===== config.mk =====
export PLATFORM = ihp-sg13g2
export DESIGN_NAME = uart_rx_os16
export DESIGN_NICKNAME = d
export VERILOG_FILES = /design/src/rtl/uart_rx_os16.sv
export SDC_FILE = /design/constraint.sdc
export NUM_CORES = 1
export LEC_CHECK = 0
export BUFFER_PORTS_ARGS = -buffer_cell sg13g2_buf_2
export CAP_MARGIN = 20
export CORE_MARGIN = 24
export CORE_UTILIZATION = 55
export CTS_CLUSTER_SIZE = 5
export DETAILED_ROUTE_END_ITERATION = 10
export PLACE_DENSITY_LB_ADDON = 0.05
export SYNTH_ARGS = -nofsm -noshare
export SYNTH_HDL_FRONTEND = slang
export SYNTH_SLANG_ARGS = --single-unit

===== constraint.sdc =====
create_clock -name clk -period 2.31 [get_ports clk]
set_input_delay 0.462 -clock clk [delete_from_list [all_inputs] [get_ports clk]]
set_output_delay 0.462 -clock clk [all_outputs]
set_load 0.02 [all_outputs]

===== src/rtl/uart_rx_os16.sv =====
// 8N1-style UART receiver: 16x oversampling, start bit validated at mid-bit,
// one-entry valid/ready holding register with framing-error and overrun pulses.
module uart_rx_os16 #(
  parameter int CLK_DIV   = 27,
  parameter int DATA_BITS = 8
) (
  input  logic                 clk,
  input  logic                 reset_n,
  input  logic                 rx,
  output logic [DATA_BITS-1:0] data_out,
  output logic                 data_valid,
  input  logic                 data_ready,
  output logic                 frame_err,
  output logic                 overrun
);
  localparam logic [15:0] DIV_MAX  = 16'(CLK_DIV - 1);
  localparam logic [3:0]  LAST_BIT = 4'(DATA_BITS - 1);

  typedef enum logic [2:0] {IDLE, START, DATA, STOP, BREAK_WAIT} state_t;

  state_t               state;
  logic                 rx_m, rx_s;
  logic [15:0]          div_cnt;
  logic                 tick;
  logic [3:0]           os_cnt;
  logic [3:0]           bit_idx;
  logic [DATA_BITS-1:0] shreg;

  always_ff @(posedge clk or negedge reset_n) begin
    if (!reset_n) begin
      rx_m <= 1'b1;
      rx_s <= 1'b1;
    end else begin
      rx_m <= rx;
      rx_s <= rx_m;
    end
  end

  always_ff @(posedge clk or negedge reset_n) begin
    if (!reset_n)
      div_cnt <= '0;
    else
      div_cnt <= (div_cnt == DIV_MAX) ? '0 : div_cnt + 16'd1;
  end

  assign tick = (div_cnt == DIV_MAX);

  always_ff @(posedge clk or negedge reset_n) begin
    if (!reset_n) begin
      state      <= IDLE;
      os_cnt     <= '0;
      bit_idx    <= '0;
      shreg      <= '0;
      data_out   <= '0;
      data_valid <= 1'b0;
      frame_err  <= 1'b0;
      overrun    <= 1'b0;
    end else begin
      frame_err <= 1'b0;
      overrun   <= 1'b0;
      // a load in STOP below overrides this drop when both happen together
      if (data_valid && data_ready)
        data_valid <= 1'b0;

      case (state)
        IDLE: begin
          if (!rx_s) begin
            state  <= START;
            os_cnt <= '0;
          end
        end
        START: begin
          if (tick) begin
            if (os_cnt == 4'd7) begin
              if (!rx_s) begin
                state   <= DATA;
                os_cnt  <= '0;
                bit_idx <= '0;
              end else begin
                state <= IDLE;
              end
            end else begin
              os_cnt <= os_cnt + 4'd1;
            end
          end
        end
        DATA: begin
          if (tick) begin
            if (os_cnt == 4'd15) begin
              shreg   <= {rx_s, shreg[DATA_BITS-1:1]};
              os_cnt  <= '0;
              bit_idx <= bit_idx + 4'd1;
              if (bit_idx == LAST_BIT)
                state <= STOP;
            end else begin
              os_cnt <= os_cnt + 4'd1;
            end
          end
        end
        STOP: begin
          if (tick) begin
            if (os_cnt == 4'd15) begin
              os_cnt <= '0;
              if (rx_s) begin
                // leaving at mid stop bit lets a back-to-back start edge be seen
                state <= IDLE;
                if (!data_valid || data_ready) begin
                  data_out   <= shreg;
                  data_valid <= 1'b1;
                end else begin
                  overrun <= 1'b1;
                end
              end else begin
                frame_err <= 1'b1;
                shreg     <= '0;
                state     <= BREAK_WAIT;
              end
            end else begin
              os_cnt <= os_cnt + 4'd1;
            end
          end
        end
        BREAK_WAIT: begin
          if (rx_s)
            state <= IDLE;
        end
        default: state <= IDLE;
      endcase
    end
  end
endmodule


==> results of run 1 <==
## cell families after synthesis
kind of cell              after synthesis  synth area share (%)
and+or+nand+nor                        98                  22.8
muxes                                  10                  4.33
xor gates and xnor gates               15                  5.20
buffers and inverters                  23                  4.11
DFF                                    48                  56.1
AOI/OAI and AO/OA                      31                  7.40
## final timing paths
| kind | end | slack (ns) | cells past startpoint |
|---|---|---|---|
| max | data_out[6] | 0.76 | 5 |
| min | rx_s | 0.20 | 0 |
| max reg2reg | data_out[6] | 0.76 | 5 |
| min reg2reg | rx_s | 0.20 | 0 |
| max in group asynchronous | data_out[1] | 1.22 | 4 |
| min in group asynchronous | os_cnt[0] | 0.43 | 1 |
## sequential cells by signal, summed over array words and instances (netlist names)
register / count
rx_m: 1
rx_s: 1
div_cnt: 16
shreg: 8
state: 3
bit_idx: 4
os_cnt: 4
data_valid: 1
overrun: 1
data_out: 8
frame_err: 1
## routing by layer
layer,wire [µm],GRT usage (%),vias up
Metal3,2750,7.92,10
Metal4,57,0,0
Metal5,0,0,-
Metal1,-,-,876
Metal2,3270,12.2,758
## through the flow
| stage | instance area (µm²) | setup WS [ns] |
|---|---|---|
| after CTS | 4450 | 0.737 |
| after global routing | 4450 | 0.643 |
| after detailed placement | 4310 | 0.747 |
| after global placement | 4310 | 0.811 |
| final | 4450 | 0.757 |
| after floorplan | 4190 | 1.10 |
## report_power, final
| group | switching [mW] | internal [mW] |
|---|---|---|
| Sequential | 0.0202 | 1.14 |
| Combinational | 0.0627 | 0.0331 |
| Clock | 0.167 | 0.143 |
| Total | 0.250 | 1.31 |
## worst register-to-register path: stages, from the launching register on
cell             delay [ns]
sg13g2_dfrbpq_1        0.22
sg13g2_nor4_2          0.19
sg13g2_nand4_1         0.27
sg13g2_nor3_2          0.17
sg13g2_nand3b_1        0.38
sg13g2_mux2_1          0.21
## synth_stat cells (6+ instances only)
cell type | n | area [µm²]
sg13g2_nor3_1 | 7 | 63.5
sg13g2_mux2_1 | 10 | 181
sg13g2_and2_1 | 6 | 54.4
sg13g2_a21oi_1 | 7 | 63.5
sg13g2_xnor2_1 | 11 | 160
sg13g2_dfrbpq_1 | 48 | 2350
sg13g2_nand3_1 | 13 | 118
sg13g2_nand2b_1 | 7 | 63.5
sg13g2_nor2_1 | 15 | 109
sg13g2_o21ai_1 | 16 | 145
sg13g2_nand2_1 | 19 | 138
sg13g2_inv_1 | 15 | 81.6
## layout make-up
class	count	area share (%)
inverter	15	1.84
clock buffer	9	2.94
sequential	48	52.9
multi-input combinational	154	37.5
timing repair buffer	26	4.86
==> run summary, run 1 <==
sequential cell area: 2350 µm²
Post-Synthesis Mean Instance Area: 18.6 µm²
share of cells above drive strength 1: 12.3%
CTS H-tree depth: 3
overall die area: 18300 µm²
worst hold margin: 0.203 ns
total nets after synthesis: 229
number of buffers and inverters on the critical path: 0
count of yosys warnings during synthesis: 1
global-route usage over all layers: 4.92%
PnR Total Power: 1.56 mW
via count: 1644
worst-path maximum fanout: 8
number of max-capacitance violations reported: 0
iteration count of the initial detailed-routing pass: 4
gr ovfl total: 0
number of fill cells: 381
TritonCTS clock tree: done
clock tree skew after final layout: 0.00385 ns
Worst Hold Launch: rx_m
proportion of synthesized chip area in sequential cells: 56.1%
CTS clk-pin slew, worst paths: 0.05 ns
required arrival time at the worst endpoint: 2.42 ns
Inst Count DP: 243
antenna violations before repair: 0
leakage power figure: 193 nW
final standard cell utilization of the core: 61.5%
number of CTS-inserted buffers: 9
die outline height: 135 µm
pin slew with the least headroom to its limit: 0.436 ns
Worst R2R Start: div_cnt[2]
biggest cell delay along the critical path: 0.38 ns
total setup violations reported at the end of the flow: 0
max-fanout violation count: 0
Hold WC Path Type: reg2reg
Max-slew headroom: 82.6%
setup tns final: 0 ns
wire length of the first global-routing pass: 10200 µm
achievable frequency: 0.644 GHz
ys flop type: sg13g2_dfrbpq_1
result of the run: complete, no violations
insertion delay of the later-clocked pin in the worst-skew pair: 0.23 ns
Root Driver: sg13g2_buf_4
netlist area before placement: 4190 µm²
number of port buffers: 14
detailed-route vias per instance: 6.52
Slew Viols, Final: 0
drt total wl: 6080 µm
CP Capture Type: flip-flop
number of violations reported at the end of detailed-routing iteration 0: 110
final HPWL from detailed placement: 4610 µm
arrival time reported for the critical path endpoint: 1.66 ns
most common cell after layout, fill and taps aside: sg13g2_dfrbpq_1
CP top delay family: simple AND/OR/NAND/NOR gates
number of global-route vias before repair: 1727
Resized Gates After CTS: 0
post-synthesis cell type count: 32
crit start category: flip-flop
timing startpoint of the critical path: div_cnt[2]
multi-input combinational cell area: 1670 µm²
final hold violations: 0
boundary pin count: 15
area growth from synthesis to layout: 6.11%
critical-path cell with the highest stage delay: sg13g2_nand3b_1
count of clock tree sinks: 48
die extent in x: 135 µm
power per cell area: 351 nW/µm²
DRC: 0
number of inserted diodes: 0
final cycle utilization of the critical path: 67.2%
average wire length per cell after detail routing: 24.1 µm
placeable core area: 7220 µm²
Max IR drop VDD: 4.87 mV
hold-fix buffers at CTS: 0
setup repair after global routing missed its margin: no
Tapcell Cnt: 0
Post-CTS Repair Setup Buffers: 0
# rows: 22
initial core utilization: 58.0%
Tmin final: 1.55 ns
Placer Congestion: 0.456
commonest cells after routing, fill and taps aside: 48 x sg13g2_dfrbpq_1, 19 x sg13g2_nand2_1, 16 x sg13g2_o21ai_1
Cell Count, Final, Fillers Out: 252
Longest Clk Path Bufs: 2
final layout net count: 258
Seq cells post-synth: 48
number of antenna-violating nets in the routed design: 0
series of cell instances along the critical path: nor4_2 > nand4_1 > nor3_2 > nand3b_1 > mux2_1
maximum number of pins on one net before global-route repair: 9
post-synthesis cell count: 225
critical path start-end classification: reg2reg
(Power assumes the default switching activity.)
==> run 2: changes to the inputs <==
Settings changed: CORE_UTILIZATION 55 to 53.
Clock period 2.31 ns to 1.4 ns, I/O delays scaled along.
==> run summary, run 2 (synthesis results as in run 1) <==
result of the run: complete, no violations
Internal Pwr Total: 2.17 mW
antenna violations before repair: 0
Tmin final: 1.32 ns
largest registers: div_cnt x16, data_out x8, shreg x8
final layout net count: 274
max FFs per register: 16
final cycle utilization of the critical path: 94.5%
CP Capture Type: flip-flop
share of cells above drive strength 1: 13.4%
iteration count of the initial detailed-routing pass: 4
count of clock tree sinks: 48
clock share of power: 20.0%
power spent charging and discharging nets: 424 µW
clock tree skew after final layout: 0.00523 ns
Placer Congestion: 0.469
global-route usage over all layers: 4.76%
Metal4 wire length: 137 µm
via count: 1735
power per cell area: 564 nW/µm²
number of violations reported at the end of detailed-routing iteration 0: 182
pin slew with the least headroom to its limit: 0.219 ns
DRC: 0
WL Metal3: 2780 µm
switching share of total power: 16.3%
Hold WC Path Type: in2reg
initial core utilization: 56.7%
sequential fraction of design power: 73.3%
drt total wl: 6430 µm
Slew Viols, Final: 0
CTS clk-pin slew, worst paths: 0.05 ns
most flop-heavy register: div_cnt
achievable frequency: 0.756 GHz
number of inserted diodes: 0
worst hold margin: 0.159 ns
Max-slew headroom: 91.3%
area growth from synthesis to layout: 9.70%
wire length of the first global-routing pass: 10400 µm
CTS H-tree depth: 3
average wire length per cell after detail routing: 24.0 µm
leakage power figure: 196 nW
post-placement worst setup slack: 0.0473 ns
slack of the critical path: 0.0775 ns
Tapcell Cnt: 0
arrival time reported for the critical path endpoint: 1.44 ns
final hold violations: 0
number of fill cells: 380
# rows: 22
TritonCTS clock tree: done
number of CTS-inserted buffers: 9
final HPWL from detailed placement: 4800 µm
number of antenna-violating nets in the routed design: 0
gr ovfl total: 0
final standard cell utilization of the core: 62.2%
die outline height: 137 µm
highest routing layer actually used: Metal4
Longest Clk Path Bufs: 2
power share of the combinational group: 6.7%
number of max-capacitance violations reported: 0
placeable core area: 7380 µm²
required arrival time at the worst endpoint: 1.51 ns
die extent in x: 137 µm
Root Driver: sg13g2_buf_4
boundary pin count: 15
sequential cell area: 2350 µm²
total setup violations reported at the end of the flow: 0
Max IR drop VDD: 4.83 mV
detailed-route vias per instance: 6.47
maximum number of pins on one net before global-route repair: 9
multi-input combinational cell area: 1670 µm²
hold-fix buffers at CTS: 0
DRT Metal2 WL: 3520 µm
number of global-route vias before repair: 1728
overall die area: 18700 µm²
insertion delay of the later-clocked pin in the worst-skew pair: 0.23 ns
most common cell after layout, fill and taps aside: sg13g2_dfrbpq_1
PnR Total Power: 2.59 mW
commonest cells after routing, fill and taps aside: 48 x sg13g2_dfrbpq_1, 22 x sg13g2_buf_1, 19 x sg13g2_nand2_1
critical path start-end classification: reg2reg
worst-path maximum fanout: 7
crit start category: flip-flop
number of port buffers: 14
max-fanout violation count: 0
-- run 2: changes by cell type in the layout (fill, tap and decap cells not counted) --
cell	change
sg13g2_buf_8	+1
sg13g2_buf_4	+2
sg13g2_buf_2	+2
sg13g2_buf_1	+11
-- run 2: critical path, cell delays in order (launching register included) --
cell,delay [ns]
sg13g2_dfrbpq_1,0.21
sg13g2_nor4_2,0.19
sg13g2_nand4_1,0.17
sg13g2_buf_1,0.12
sg13g2_nor2_2,0.12
sg13g2_buf_4,0.15
sg13g2_nand3_1,0.10
sg13g2_mux2_1,0.15
-- run 2: final timing paths --
kind | start | endpoint | slack, ns | cells past startpoint
max | div_cnt[15] | os_cnt[1] | 0.08 | 7
min | rx | rx_m | 0.16 | 2
max reg2reg | div_cnt[15] | os_cnt[1] | 0.08 | 7
min reg2reg | rx_m | rx_s | 0.20 | 0
max in group asynchronous | reset_n | shreg[2] | 0.71 | 3
min in group asynchronous | reset_n | os_cnt[0] | 0.29 | 1
-- run 2: power groups by stage --
stage	registers, mW	clock network (mW)	logic [mW]
after global placement	1.92	0	0.165
final	1.90	0.518	0.175
after CTS	1.90	0.533	0.173
after global routing	1.90	0.577	0.195
after detailed placement	1.93	0	0.172
after floorplan	1.91	0	0.123
-- run 2: metal layers --
metal   up-vias  global-route usage, %
Metal4        0                 0.0708
Metal5        -                      0
Metal1      914                      -
Metal2      786                   12.0
Metal3       35                   7.48
-- run 2: final cells by class --
| type | count | share of cell area, % |
|---|---|---|
| clock buffers | 9 | 2.84 |
| flip-flops and latches | 48 | 51.2 |
| repair buffers | 42 | 7.97 |
| multi-input cells | 154 | 36.2 |
| inverters | 15 | 1.78 |
-- run 2: metrics by stage --
| stage | instance area (µm²) | std cells | TNS, ns |
|---|---|---|---|
| 6_report | 4600 | 268 | 0 |
| 5_1_grt | 4600 | 268 | -0.00335 |
| 4_1_cts | 4540 | 265 | 0 |
| 3_5_place_dp | 4410 | 256 | 0 |
| 3_3_place_gp | 4410 | 256 | 0 |
| 2_1_floorplan | 4190 | 225 | 0 |
-- run 2: repair_timing --
item	in CTS	in global routing
setup buffers	0	3
endpoints found under the setup margin	0	27
endpoints found under the hold margin	0	0
gates resized for setup	0	7
